**src/rtl/fan_pwm_multi_if.sv**
```systemverilog
// Per-channel duty request bus into the fan PWM driver.
// The master drives requests and enables; the PWM block is the slave.
interface fan_pwm_multi_if #(
    parameter int CHANNELS      = 2,
    parameter int DUTY_BITWIDTH = 5
);
    logic [CHANNELS*DUTY_BITWIDTH-1:0] duty_i;
    logic [CHANNELS-1:0]               duty_valid_i;
    logic [CHANNELS-1:0]               enable_i;

    modport master (output duty_i, duty_valid_i, enable_i);
    modport slave  (input  duty_i, duty_valid_i, enable_i);
endinterface

```
**src/rtl/fan_pwm_multi.sv**
```systemverilog
// N-channel fan PWM: shared period counter, kick-start, min clamp, stall retry.
// Define FAN_TACH_STALL_EN to build tach-based stall detection and stall_o.
module fan_pwm_multi #(
    parameter int CHANNELS      = 2,
    parameter int DUTY_BITWIDTH = 5,
    parameter int KICK_PERIODS  = 4,
    parameter int STALL_PERIODS = 8
) (
    input  logic                       clk_i,
    input  logic                       rstn_i,
    input  logic                       clk_en_i,
    input  logic [DUTY_BITWIDTH-1:0]   period_i,
    input  logic [DUTY_BITWIDTH-1:0]   min_duty_i,
    fan_pwm_multi_if.slave             duty_if,
    input  logic [CHANNELS-1:0]        tach_i,
    output logic [CHANNELS-1:0]        pwm_o,
    output logic [CHANNELS-1:0]        stall_o,
    output logic [2*CHANNELS-1:0]      state_o,
    output logic                       period_end_o
);
    localparam int DW   = DUTY_BITWIDTH;
    localparam int MAXP = (KICK_PERIODS > STALL_PERIODS) ?
                          KICK_PERIODS : STALL_PERIODS;
    localparam int PW   = $clog2(MAXP + 1);

    typedef enum logic [1:0] {
        OFF   = 2'd0,
        KICK  = 2'd1,
        RUN   = 2'd2,
        STALL = 2'd3
    } state_t;

    logic [DW-1:0] r_cnt;
    logic          w_wrap;
    logic [DW:0]   w_top;

    assign w_wrap       = (r_cnt == period_i);
    assign period_end_o = clk_en_i && w_wrap;
    assign w_top        = {1'b0, period_i} + (DW+1)'(1);

    always_ff @(posedge clk_i or negedge rstn_i) begin
        if (!rstn_i) begin
            r_cnt <= '0;
        end else if (clk_en_i) begin
            r_cnt <= w_wrap ? '0 : r_cnt + DW'(1);
        end
    end

    for (genvar c = 0; c < CHANNELS; c++) begin : g_ch
        state_t        r_state;
        state_t        w_state_nx;
        logic [DW-1:0] r_shadow;
        logic [DW-1:0] r_active;
        logic [DW-1:0] w_duty;
        logic [DW-1:0] w_next_act;
        logic [PW-1:0] r_pc;
        logic [PW-1:0] w_pc_nx;
        logic [DW:0]   w_req;
        logic [DW:0]   w_eff;
        logic          r_pwm;
        logic          w_pwm_nx;
        logic          w_en;
        logic          w_dv;
        logic          w_miss;
        logic          w_stall_set;

        assign w_duty = duty_if.duty_i[c*DW +: DW];
        assign w_en   = duty_if.enable_i[c];
        assign w_dv   = duty_if.duty_valid_i[c];
        // A strobe on the wrap tick bypasses the shadow register.
        assign w_next_act = w_dv ? w_duty : r_shadow;

        always_comb begin
            w_state_nx  = r_state;
            w_pc_nx     = r_pc;
            w_stall_set = 1'b0;
            if (!w_en) begin
                w_state_nx = OFF;
                w_pc_nx    = '0;
            end else if (period_end_o) begin
                if (w_next_act == '0) begin
                    w_state_nx = OFF;
                    w_pc_nx    = '0;
                end else begin
                    unique case (r_state)
                        OFF: begin
                            w_state_nx = KICK;
                            w_pc_nx    = '0;
                        end
                        KICK: begin
                            if (r_pc == PW'(KICK_PERIODS - 1)) begin
                                w_state_nx = RUN;
                                w_pc_nx    = '0;
                            end else begin
                                w_pc_nx = r_pc + PW'(1);
                            end
                        end
                        RUN: begin
                            if (!w_miss) begin
                                w_pc_nx = '0;
                            end else if (r_pc == PW'(STALL_PERIODS - 1)) begin
                                w_state_nx  = STALL;
                                w_pc_nx     = '0;
                                w_stall_set = 1'b1;
                            end else begin
                                w_pc_nx = r_pc + PW'(1);
                            end
                        end
                        STALL: begin
                            if (r_pc == PW'(STALL_PERIODS - 1)) begin
                                w_state_nx = KICK;
                                w_pc_nx    = '0;
                            end else begin
                                w_pc_nx = r_pc + PW'(1);
                            end
                        end
                    endcase
                end
            end
        end

        // Clamp to min duty, saturate at a full period; KICK is always full.
        always_comb begin
            w_req = {1'b0, r_active};
            if (r_active != '0 && r_active < min_duty_i) begin
                w_req = {1'b0, min_duty_i};
            end
            w_eff = (r_state == KICK || w_req > w_top) ? w_top : w_req;
            w_pwm_nx = w_en && (r_state == KICK || r_state == RUN)
                       && (period_i != '0) && ({1'b0, r_cnt} < w_eff);
        end

        always_ff @(posedge clk_i or negedge rstn_i) begin
            if (!rstn_i) begin
                r_state  <= OFF;
                r_pc     <= '0;
                r_shadow <= '0;
                r_active <= '0;
                r_pwm    <= 1'b0;
            end else begin
                r_state <= w_state_nx;
                r_pc    <= w_pc_nx;
                r_pwm   <= w_pwm_nx;
                if (w_dv) begin
                    r_shadow <= w_duty;
                end
                if (period_end_o) begin
                    r_active <= w_next_act;
                end
            end
        end

        assign pwm_o[c]          = r_pwm;
        assign state_o[2*c +: 2] = r_state;

`ifdef FAN_TACH_STALL_EN
        logic r_s1;
        logic r_s2;
        logic r_s3;
        logic r_seen;
        logic r_stall;
        logic w_edge;

        assign w_edge = r_s2 & ~r_s3;
        assign w_miss = ~(r_seen | w_edge);

        always_ff @(posedge clk_i or negedge rstn_i) begin
            if (!rstn_i) begin
                r_s1    <= 1'b0;
                r_s2    <= 1'b0;
                r_s3    <= 1'b0;
                r_seen  <= 1'b0;
                r_stall <= 1'b0;
            end else begin
                r_s1 <= tach_i[c];
                r_s2 <= r_s1;
                r_s3 <= r_s2;
                if (period_end_o) begin
                    r_seen <= 1'b0;
                end else if (w_edge) begin
                    r_seen <= 1'b1;
                end
                if (w_dv || !w_en) begin
                    r_stall <= 1'b0;
                end else if (w_stall_set) begin
                    r_stall <= 1'b1;
                end
            end
        end

        assign stall_o[c] = r_stall;
`else
        logic w_unused_tach;

        assign w_unused_tach = tach_i[c] ^ w_stall_set;
        assign w_miss        = 1'b0;
        assign stall_o[c]    = 1'b0;
`endif
    end
endmodule

```
**src/flat_wrapper.sv**
```systemverilog
// flat-port wrapper written by rule: the top's interface ports become plain ports
module fan_pwm_multi_flat 
#(
    parameter int CHANNELS      = 2,
    parameter int DUTY_BITWIDTH = 5,
    parameter int KICK_PERIODS  = 4,
    parameter int STALL_PERIODS = 8
)
  (clk_i, rstn_i, clk_en_i, period_i, min_duty_i, tach_i, pwm_o, stall_o, state_o, period_end_o, duty_if_duty_i, duty_if_duty_valid_i, duty_if_enable_i);
  fan_pwm_multi_if #(.CHANNELS(CHANNELS), .DUTY_BITWIDTH(DUTY_BITWIDTH)) duty_if_i ();
  input  logic clk_i;
  input  logic rstn_i;
  input  logic clk_en_i;
  input  logic [DUTY_BITWIDTH-1:0] period_i;
  input  logic [DUTY_BITWIDTH-1:0] min_duty_i;
  input  logic [CHANNELS-1:0] tach_i;
  output logic [CHANNELS-1:0] pwm_o;
  output logic [CHANNELS-1:0] stall_o;
  output logic [2*CHANNELS-1:0] state_o;
  output logic period_end_o;
  input wire logic [$bits(duty_if_i.duty_i)-1:0] duty_if_duty_i;
  input wire logic [$bits(duty_if_i.duty_valid_i)-1:0] duty_if_duty_valid_i;
  input wire logic [$bits(duty_if_i.enable_i)-1:0] duty_if_enable_i;
  assign duty_if_i.duty_i = duty_if_duty_i;
  assign duty_if_i.duty_valid_i = duty_if_duty_valid_i;
  assign duty_if_i.enable_i = duty_if_enable_i;
  fan_pwm_multi #(.CHANNELS(CHANNELS), .DUTY_BITWIDTH(DUTY_BITWIDTH), .KICK_PERIODS(KICK_PERIODS), .STALL_PERIODS(STALL_PERIODS)) u_core (.clk_i(clk_i), .rstn_i(rstn_i), .clk_en_i(clk_en_i), .period_i(period_i), .min_duty_i(min_duty_i), .duty_if(duty_if_i), .tach_i(tach_i), .pwm_o(pwm_o), .stall_o(stall_o), .state_o(state_o), .period_end_o(period_end_o));
endmodule
```
**config.mk**
```make
export PLATFORM = ihp-sg13g2
export DESIGN_NAME = fan_pwm_multi_flat
export DESIGN_NICKNAME = d
export VERILOG_FILES = /design/src/rtl/fan_pwm_multi_if.sv /design/src/rtl/fan_pwm_multi.sv /design/src/flat_wrapper.sv
export SDC_FILE = /design/constraint.sdc
export NUM_CORES = 1
export LEC_CHECK = 0
export CAP_MARGIN = 15
export CORE_ASPECT_RATIO = 0.7
export CORE_MARGIN = 22
export CORE_UTILIZATION = 30
export DETAILED_ROUTE_END_ITERATION = 6
export DONT_BUFFER_PORTS = 1
export HOLD_SLACK_MARGIN = 0.15
export SETUP_SLACK_MARGIN = 0.3
export SYNTH_ARGS = -nofsm -noshare
export SYNTH_HDL_FRONTEND = slang
export SYNTH_SLANG_ARGS = --single-unit
```
**constraint.sdc**
```tcl
create_clock -name clk_i -period 4.3 [get_ports clk_i]
set_input_delay 0.215 -clock clk_i [delete_from_list [all_inputs] [get_ports clk_i]]
set_output_delay 0.215 -clock clk_i [all_outputs]
set_load 0.05 [all_outputs]
```
==> results by group, run 1 <==
Global route
  • Number of global-route vias before repair: 2,676
  • Largest net degree at the start of global routing: 40
  • First-pass GRT wire length: between 15,000 and 20,000 um
  • Total global routing overflow: 0
  • Initial antenna violation count: 0
  • Overall routing resource usage: 4.50%

Route
  • DR iter-0 viols: 128
  • Via/cell ratio: 7.08
  • Routed Metal3 length: a little under 5000 um
  • DRT Pass-1 Iters: 4
  • Wire per inst: ~28 um
  • Routed length on Metal2: 5770 um
  • Detail Route Metal4 WL: between 200 and 300 um
  • Final ANT Viol Nets: 0
  • Via Count: 2,812
  • # DRC: 0
  • Final WL: roughly 11,000 um

Cells and area
  • Finished Layout Cells: 397
  • Ratio of cells with drive above 1 in the final layout: between 4 and 5%
  • Layout Utilization: 29.9%
  • Area delta synth->final: -1.73%
  • Number of nets in the layout: 427
  • ANT cells: 0

STA
  • Final period util: 52.7%
  • RSZ-0062 raised after global routing: no
  • Fin crit period: ~2.3 ns
  • Slew Limit Fails: 0
  • Max-fanout violation count: 0
  • Worst slew pin tran: around 0.44 ns
  • Final Setup Violations: 0
  • Setup_tns: 0 ns
  • Clock Skew: 0.00326 ns
  • Max Clock Freq: ~440 MHz
  • Final Hold Viols: 0
  • Max_slew headroom: 82.3%

Die
  • # Taps: 0
  • Placement Rows: 30
  • Die Area: between 30,000 and 40,000 um2
  • Starting Density: between 30 and 40%
  • DIE HEIGHT: between 150 and 200 um
  • Top Ports: 38
  • Core box area: approximately 19,000 um2
  • Chip width: around 210 um

Power and ir drop
  • Leakage: between 800 and 900 nW
  • P_int: approximately 1.1 mW
  • Maximum VDD drop: ~0.0019 V
  • Seq pwr share: 46.0%
  • Clk pwr share: 15.4%
  • P per Cell Area: 293 nW/um2
  • Switch Pwr: roughly 570 uW
  • Switch share: a little over a third
  • Combinational Power Share: between 30% and 40%

Synth
  • Syn avg cell area: around 14 um2
  • Area contributors post-synth: dfrbpq_1 34%, o21ai_1 9.1%, mux2_1 5.8%
  • Synth Cell Area: about 5700 um2
  • Seq/Total Area, Yosys: between 30% and 40%
  • Seq cells post-synth: 39
  • Yosys top cell by area: dfrbpq_1
  • Synth cell types: 35
  • Share of the synthesized area in the top cell type: around a third
  • Synth Instances: 413
  • Yosys warns: 1

Clocking
  • Worst-skew pair later-pin latency: about 0.17 ns
  • H-tree level count: 3
  • CTS clk-pin slew, worst paths: approximately 0.03 ns
  • Bufs on Longest Clock Path: 2
  • Setup Fix Bufs, Post-CTS: 0
  • Total CTS buffers: 9
  • CTS root buf: buf_8
  • CTS Sinks: 39
  • TritonCTS clock tree: done

Critical path
  • Critical path type: reg -> reg
  • Worst reg-to-reg setup slack: slightly above 2 ns
  • Worst r2r src: u_core.g_ch[1].r_active[1]
  • Worst setup endpoint: u_core.g_ch[1].r_pwm
  • Startpoint types: register
  • Required @ worst endpoint: about 4.4 ns
  • Worst Path Arrival: between 2 and 2.5 ns
  • Max Fanout on Critical Path: 8
  • Slowest CP cell: a221oi_1
  • CP Cell Sequence: inv_1, o21ai_1, a221oi_1, o21ai_1, a221oi_1, o21ai_1, nand4_1, and4_1, o21ai_1, a221oi_1, nor2_1
  • CP startpoint: u_core.g_ch[1].r_active[1]
  • R2R cell count: 11
  • Largest stage delay on the critical path: 0.40 ns
  • Most used cell, CP: o21ai_1
  • Reg-to-Reg End: u_core.g_ch[1].r_pwm
  • Critical Path End Type: register

Run
  • Max-Cap Viols: 0

Worst hold path
  • HP Class: in -> async

Status
  • Status: completed

Place
  • Hpwl dp: around 8500 um
  • Port-buffer cells: 0
  • DP Cell Count: 386
  • GPL Wtd Cong: around 0.46
flip-flops by register name, summed over array words and instances (netlist names):
signal,flops
u_core.g_ch.r_pwm,2
u_core.g_ch.r_state,4
u_core.g_ch.r_active,10
u_core.r_cnt,5
u_core.g_ch.r_pc,8
u_core.g_ch.r_shadow,10
worst max-delay path, delay by kind of cell (launching register included):
kind / cells / cell delay, ns
AO/OA/AOI/OAI: 7 / 1.46
buffers and inverters: 1 / 0.11
flip-flops: 1 / 0.22
AND/OR/NAND/NOR: 3 / 0.34
layout make-up:
type	instances	area [um2]
multi-input combinational	310	3210
inverter	25	136
clock buffer	9	212
tie	2	14.5
fill	1263	13000
timing repair buffer	11	88.9
clock inverter	1	5.44
sequential	39	1910
per-stage QoR:
step           power (mW)  hold WS, ns  cell area (um2)  setup WS (ns)
2_1_floorplan        1.31        0.270             5680           2.44
3_3_place_gp         1.36        0.284             5340           2.17
5_1_grt              1.73        0.153             5570           1.81
3_5_place_dp         1.38        0.290             5340           2.07
6_report             1.63        0.146             5570           2.03
4_1_cts              1.63        0.156             5570           2.06
cell usage after synthesis (all sizes together):
| cell | n |
|---|---|
| o21ai | 57 |
| dfrbpq | 39 |
| buf | 38 |
| nor2 | 30 |
| nand2 | 28 |
| inv | 25 |
| a21oi | 23 |
| mux2 | 19 |
| and2 | 17 |
| nand2b | 17 |
| nand3 | 16 |
| a21o | 12 |
| a221oi | 11 |
| nor3 | 11 |
| nand4 | 9 |
| and3 | 8 |
| nor4 | 8 |
| xnor2 | 8 |
| nor2b | 7 |
| xor2 | 7 |
| or2 | 6 |
| a22oi | 4 |
| nand3b | 4 |
| or3 | 4 |
| and4 | 3 |
| or4 | 1 |
| tielo | 1 |
routing by layer:
layer | vias up | global-route usage (%) | share of wire [%]
Metal1 | 1428 | - | -
Metal2 | 1316 | 11.0 | 53
Metal3 | 64 | 7.29 | 45
Metal4 | 4 | 0.0526 | 2.5
Metal5 | - | 0 | 0.12
power groups by stage:
stage	Clock (mW)	Combinational, mW	Sequential (mW)
floorplan	0	0.621	0.689
global placement	0	0.602	0.754
detailed placement	0	0.618	0.758
CTS	0.259	0.622	0.753
global route	0.272	0.694	0.765
finish	0.252	0.630	0.751
logic make-up after synthesis:
group	share of synthesized area (%)
buf+inv	9.66
flops	33.7
simple gates	27.5
mux	6.11
xor+xnor	3.84
other cells	0.128
compound gates	19.1
cell usage in the layout (no fill, tap or decap), drive strengths merged:
master and n:
a21o 12, a21oi 23, a221oi 11, a22oi 4, and2 17, and3 8
and4 3, buf 19, dfrbpq 39, dlygate4sd3 1, inv 26, mux2 19
nand2 28, nand2b 17, nand3 16, nand3b 4, nand4 9, nor2 30
nor2b 7, nor3 11, nor4 8, o21ai 57, or2 6, or3 4
or4 1, tielo 2, xnor2 8, xor2 7
worst min path at each step:
stage / slack (ns) / endpoint / from
floorplan: 0.27 / u_core.g_ch[0].r_pc[1] / u_core.g_ch[0].r_pc[1]
global placement: 0.28 / u_core.g_ch[0].r_pc[1] / u_core.g_ch[0].r_pc[1]
detailed placement: 0.29 / u_core.g_ch[0].r_pc[1] / u_core.g_ch[0].r_pc[1]
CTS: 0.16 / u_core.g_ch[1].r_state[1] / rstn_i
global route: 0.15 / u_core.r_cnt[0] / clk_en_i
finish: 0.15 / u_core.g_ch[1].r_state[1] / rstn_i
timing repair:
| item | 4_1_cts | 5_1_grt |
|---|---|---|
| hold buffers | 1 | 0 |
| resized for setup | 0 | 0 |
| hold endpoints to repair | 2 | 0 |
Note: power is estimated with default switching activity, not from simulation.
==> inputs of run 2 (changes only) <==
==> constraint.sdc (replaced) <==
create_clock -name clk_i -period 2.2 [get_ports clk_i]
set_input_delay 0.11 -clock clk_i [delete_from_list [all_inputs] [get_ports clk_i]]
set_output_delay 0.11 -clock clk_i [all_outputs]
set_load 0.05 [all_outputs]
==> results by group, run 2 (synthesis results as in run 1) <==
Route
  • Final ANT Viol Nets: 0
  • Via/cell ratio: about 6.5
  • Final WL: 11,800 um
  • # DRC: 0
  • Wire per inst: approximately 26 um
  • DRT Pass-1 Iters: 4
  • Via Count: between 2,000 and 3,000
  • DR iter-0 viols: 160

Place
  • Port-buffer cells: 0
  • Post-Place Setup Slack: ~0.1 ns
  • GPL Wtd Cong: roughly 0.46
  • Cell Area, Placed: about 5400 um2
  • Hpwl dp: 8590 um
  • DP Cell Count: 389

Critical path
  • Worst r2r src: u_core.g_ch[0].r_active[2]
  • CP Cell Sequence: nor2b_1, a221oi_1, a221oi_1, buf_2, nand3b_1, and4_1, a221oi_1, a221oi_1, o21ai_1, a21oi_2, o21ai_1, a221oi_1
  • Most used cell, CP: a221oi_1
  • Slowest CP cell: dfrbpq_2
  • Largest stage delay on the critical path: ~0.22 ns
  • Required @ worst endpoint: ~2.2 ns
  • Startpoint types: register
  • Max Fanout on Critical Path: 7
  • Worst Path Arrival: 1.89 ns
  • Critical path type: reg -> reg
  • Critical Path End Type: register
  • R2R cell count: 12
  • CP startpoint: u_core.g_ch[0].r_active[2]

Cells and area
  • Layout fillers: ~1,200
  • Area delta synth->final: 10.1%
  • ANT cells: 0
  • Most common cell after layout, fill and taps aside: o21ai_1
  • Finished Layout Cells: between 400 and 500
  • Design Area, Final: between 6000 and 7000 um2
  • Most frequent cells in the layout: 57 x o21ai_1, 33 x buf_1, 33 x dfrbpq_1
  • Number of nets in the layout: approximately 480
  • Top Registers: u_core.g_ch.r_active (10), u_core.g_ch.r_shadow (10), u_core.g_ch.r_pc (8)
  • Ratio of cells with drive above 1 in the final layout: about 8.0%

STA
  • Slew Limit Fails: 0
  • Max Clock Freq: around 540 MHz
  • Setup_tns: 0 ns
  • Final Setup Violations: 0
  • Max_slew headroom: 85.7%
  • Final period util: a little over four fifths
  • Max-fanout violation count: 0
  • Final hold slack: ~0.18 ns
  • Final setup margin: ~0.34 ns
  • RSZ-0062 raised after global routing: yes
  • Clock Skew: between 0.003 and 0.004 ns
  • Worst slew pin tran: ~0.36 ns
  • Fin crit period: 1.86 ns
  • Final Hold Viols: 0

Clocking
  • H-tree level count: 3
  • CTS Sinks: 39
  • CTS clk-pin slew, worst paths: roughly 0.030 ns
  • Total CTS buffers: 9
  • TritonCTS clock tree: done
  • CTS root buf: buf_8
  • Bufs on Longest Clock Path: 2
  • Worst-skew pair later-pin latency: about 0.17 ns

Power and ir drop
  • P per Cell Area: around 540 nW/um2
  • Leakage: roughly 800 nW
  • Maximum VDD drop: ~0.0075 V

Die
  • Die Area: between 30,000 and 40,000 um2
  • Placement Rows: 30
  • # Taps: 0
  • Top Ports: 38
  • DIE HEIGHT: about 160 um
  • Starting Density: between 30% and 40%
  • Chip width: 208 um
  • Core box area: around 19,000 um2

Global route
  • Overall routing resource usage: between 4 and 5%
  • Number of global-route vias before repair: about 2,900
  • First-pass GRT wire length: between 15,000 and 20,000 um
  • Total global routing overflow: 0
  • Largest net degree at the start of global routing: 40
  • Initial antenna violation count: 0

Worst hold path
  • Hold Crit Depth: 3
  • Hold path startpoint: duty_if_enable_i[1]
  • HP Class: in -> reg

Status
  • Status: completed

Run
  • Max-Cap Viols: 0
run 2: cell count changes in the layout (fill, tap and decap cells not counted), moves of 2 or more:
cell           change
a21oi_2            +4
buf_2              +5
dfrbpq_2           +6
buf_1             +23
a21oi_1            -4
dlygate4sd3_1     +24
nor4_2             +2
nor4_1             -2
dfrbpq_1           -6
run 2: layer usage:
layer	track usage, %	up-vias	routed length, um
Metal3	7.79	78	5240
Metal1	-	1532	-
Metal5	0	-	0
Metal4	0.132	0	444
Metal2	11.5	1326	6150
run 2: metrics by stage:
| stage | power (mW) | utilization (%) |
|---|---|---|
| after CTS | 3.27 | 32.3 |
| after detailed placement | 2.69 | 28.8 |
| final | 3.39 | 33.5 |
| after global placement | 2.66 | 28.8 |
| after global routing | 3.60 | 33.5 |
| after floorplan | 2.56 | - |
run 2: path summary, 6_finish.rpt:
check | slack (ns) | to
setup / recovery | 0.34 | u_core.g_ch[0].r_pwm
hold / removal | 0.18 | u_core.g_ch[1].r_pc[0]
setup reg to reg | 0.34 | u_core.g_ch[0].r_pwm
hold reg to reg | 0.30 | u_core.g_ch[0].r_pc[1]
max in group asynchronous | 1.02 | u_core.g_ch[0].r_pc[0]
min in group asynchronous | 0.61 | u_core.g_ch[1].r_shadow[2]
run 2: report_power, final:
part           switching (mW)  internal, mW
Combinational           0.778         0.660
Sequential              0.211          1.24
Clock                   0.193         0.301
run 2: timing repair:
| action | 4_1_cts | 5_1_grt |
|---|---|---|
| pin swaps | 3 | 20 |
| hold buffers | 25 | 0 |
| endpoints found under the setup margin | 2 | 2 |
| setup buffers | 4 | 14 |
| gates resized for setup | 0 | 16 |
| hold endpoints to repair | 55 | 0 |
run 2: cell type report:
| cell class | count | area (um2) | area share, % |
|---|---|---|---|
| Timing Repair Buffer | 63 | 693 | 11.1 |
| Sequential cell | 39 | 1920 | 30.8 |
| Multi-Input combinational cell | 310 | 3260 | 52.2 |
| Clock inverter | 1 | 5.44 | 0.0872 |
| Clock buffer | 9 | 212 | 3.40 |
| Inverter | 25 | 138 | 2.21 |
| Tie cell | 2 | 14.5 | 0.232 |
run 2: worst max-delay path: cells and delay by family, from the launching register on:
| family | cells | cell delay, ns |
|---|---|---|
| compound gates | 8 | 0.97 |
| simple gates | 3 | 0.39 |
| flops | 1 | 0.22 |
| buf+inv | 1 | 0.15 |
==> inputs of run 3 (changes only) <==
==> constraint.sdc (replaced) <==
create_clock -name clk_i -period 1.8 [get_ports clk_i]
set_input_delay 0.09 -clock clk_i [delete_from_list [all_inputs] [get_ports clk_i]]
set_output_delay 0.09 -clock clk_i [all_outputs]
set_load 0.05 [all_outputs]
==> results by group, run 3 (synthesis results as in run 1) <==
Critical path
  • Slowest CP cell: dfrbpq_2
  • Worst reg-to-reg setup slack: -0.10 ns
  • Critical path type: reg -> reg
  • Largest stage delay on the critical path: about 0.2 ns
  • Max Fanout on Critical Path: 4
  • Critical Path End Type: register
  • CP Cell Sequence: nand2b_1, o21ai_1, a221oi_1, buf_2, nor4_2, a221oi_1, buf_2, buf_2, o21ai_1, and3_1, and3_1, o21ai_1, a221oi_1, nor2_1
  • Reg-to-Reg End: u_core.g_ch[1].r_pwm
  • Worst r2r src: u_core.g_ch[1].r_active[1]
  • Required @ worst endpoint: approximately 1.9 ns
  • Worst Path Arrival: between 1.5 and 2 ns
  • R2R cell count: 14
  • Startpoint types: register

Global route
  • Largest net degree at the start of global routing: 40
  • First-pass GRT wire length: 19,800 um
  • Number of global-route vias before repair: 3,211
  • Overall routing resource usage: 5.16%
  • Total global routing overflow: 0
  • Initial antenna violation count: 0

Clocking
  • CTS clk-pin slew, worst paths: roughly 0.030 ns
  • Total CTS buffers: 9
  • TritonCTS clock tree: done
  • H-tree level count: 3
  • Bufs on Longest Clock Path: 2
  • CTS Sinks: 39
  • CTS root buf: buf_8
  • Worst-skew pair later-pin latency: 0.18 ns

STA
  • Max-fanout violation count: 0
  • RSZ-0062 raised after global routing: yes
  • Clock Skew: between 0.005 and 0.006 ns
  • Max_slew headroom: between 80 and 90%
  • Slew Limit Fails: 0
  • Worst slew pin tran: ~0.34 ns
  • Final Hold Viols: 0
  • Max Clock Freq: 525 MHz
  • Fin crit period: between 1.5 and 2 ns
  • Final Setup Violations: 2
  • Final period util: 106%
  • Final setup margin: -0.105 ns

Die
  • Placement Rows: 30
  • # Taps: 0
  • Chip width: 208 um
  • Core box area: 18,600 um2
  • Die Area: 33,100 um2
  • Starting Density: just over 30%
  • DIE HEIGHT: about 160 um
  • Top Ports: 38

Worst hold path
  • WHS Endpoint: u_core.g_ch[1].r_active[3]
  • Hold Crit Depth: 3
  • HP Class: in -> reg
  • Hold path startpoint: duty_if_duty_valid_i[1]

Place
  • GPL Wtd Cong: approximately 0.47
  • Cell Area, Placed: between 5000 and 6000 um2
  • Port-buffer cells: 0
  • Post-Place Setup Slack: -0.0651 ns
  • Hpwl dp: 9050 um

Route
  • Final WL: 12,800 um
  • # DRC: 0
  • Final ANT Viol Nets: 0
  • DRT Pass-1 Iters: 4
  • Via/cell ratio: 6.30
  • Via Count: around 3,200
  • DR iter-0 viols: 179
  • Wire per inst: about 25 um

Run
  • Max-Cap Viols: 0

Power and ir drop
  • Maximum VDD drop: 0.00633 V
  • P per Cell Area: around 670 nW/um2
  • Leakage: around 800 nW

Cells and area
  • Top Registers: u_core.g_ch.r_active (10), u_core.g_ch.r_shadow (10), u_core.g_ch.r_pc (8)
  • Layout fillers: about 1,200
  • Most frequent cells in the layout: 82 x buf_1, 57 x o21ai_1, 34 x dfrbpq_1
  • Design Area, Final: about 6700 um2
  • Layout Utilization: around 36%
  • ANT cells: 0
  • Ratio of cells with drive above 1 in the final layout: 8.76%
  • Number of nets in the layout: 527
  • Most common cell after layout, fill and taps aside: buf_1
  • FF/Latch Area: around 1900 um2
  • Multi-input gate area: between 3000 and 4000 um2
  • Area delta synth->final: 17.7%

Status
  • Status: finished, violations left
  • Failing checks: setup timing
==> run 3: worst max-delay path by stage <==
stage	from	to	cells past startpoint
final	u_core.g_ch[1].r_active[1]	u_core.g_ch[1].r_pwm	14
after global routing	u_core.g_ch[1].r_active[1]	u_core.g_ch[1].r_pwm	13
after CTS	u_core.g_ch[1].r_active[1]	u_core.g_ch[1].r_pwm	14
after detailed placement	u_core.g_ch[1].r_active[1]	u_core.g_ch[1].r_pwm	12
after global placement	u_core.g_ch[1].r_active[1]	u_core.g_ch[1].r_pwm	12
after floorplan	u_core.g_ch[1].r_active[2]	u_core.g_ch[1].r_pwm	15
==> run 3: cell type report <==
cell class | instances | share of cell area, %
multi-input cells | 310 | 49.2
flip-flops and latches | 39 | 28.8
repair buffers | 111 | 15.9
clock buffers | 14 | 3.72
inverters | 25 | 2.15
tie cells | 2 | 0.218
clock inverters | 1 | 0.0816
==> run 3: power breakdown <==
part           internal (mW)  switching, mW  total, mW
Clock                  0.400          0.260      0.661
Sequential              1.52          0.164       1.68
Combinational          0.963           1.16       2.12
==> run 3: timing repair <==
action / CTS / global route
hold buffers: 25 / 1
resized for setup: 12 / 6
pin swaps: 26 / 16
hold endpoints to repair: 58 / 1
setup buffers: 18 / 7
setup endpoints to repair: 10 / 10
==> run 3: layer usage <==
metal | vias up | routed length [um] | global-route usage (%) | share of wire [%]
Metal1 | 1635 | - | - | -
Metal2 | 1446 | 6820 | 12.8 | 53
Metal3 | 81 | 5470 | 8.03 | 43
Metal4 | 2 | 461 | 0.316 | 3.6
Metal5 | - | 3 | 0 | 0.024
==> run 3: per-stage QoR <==
stage / std cells / hold slack (ns) / power (mW) / setup TNS (ns)
6_report: 502 / 0.158 / 4.46 / -0.208
3_5_place_dp: 429 / 0.190 / 3.50 / -0.0810
3_3_place_gp: 429 / 0.191 / 3.44 / -0.0122
2_1_floorplan: 414 / 0.179 / 3.16 / 0
4_1_cts: 487 / 0.151 / 4.36 / -0.0635
5_1_grt: 502 / 0.168 / 4.75 / -0.448
==> run 3: critical path: cells and delay by family (launching register included) <==
kind | cells | cell delay [ns]
AOI/OAI and AO/OA | 6 | 0.67
buffers and inverters | 3 | 0.33
DFF | 1 | 0.20
and+or+nand+nor | 5 | 0.58
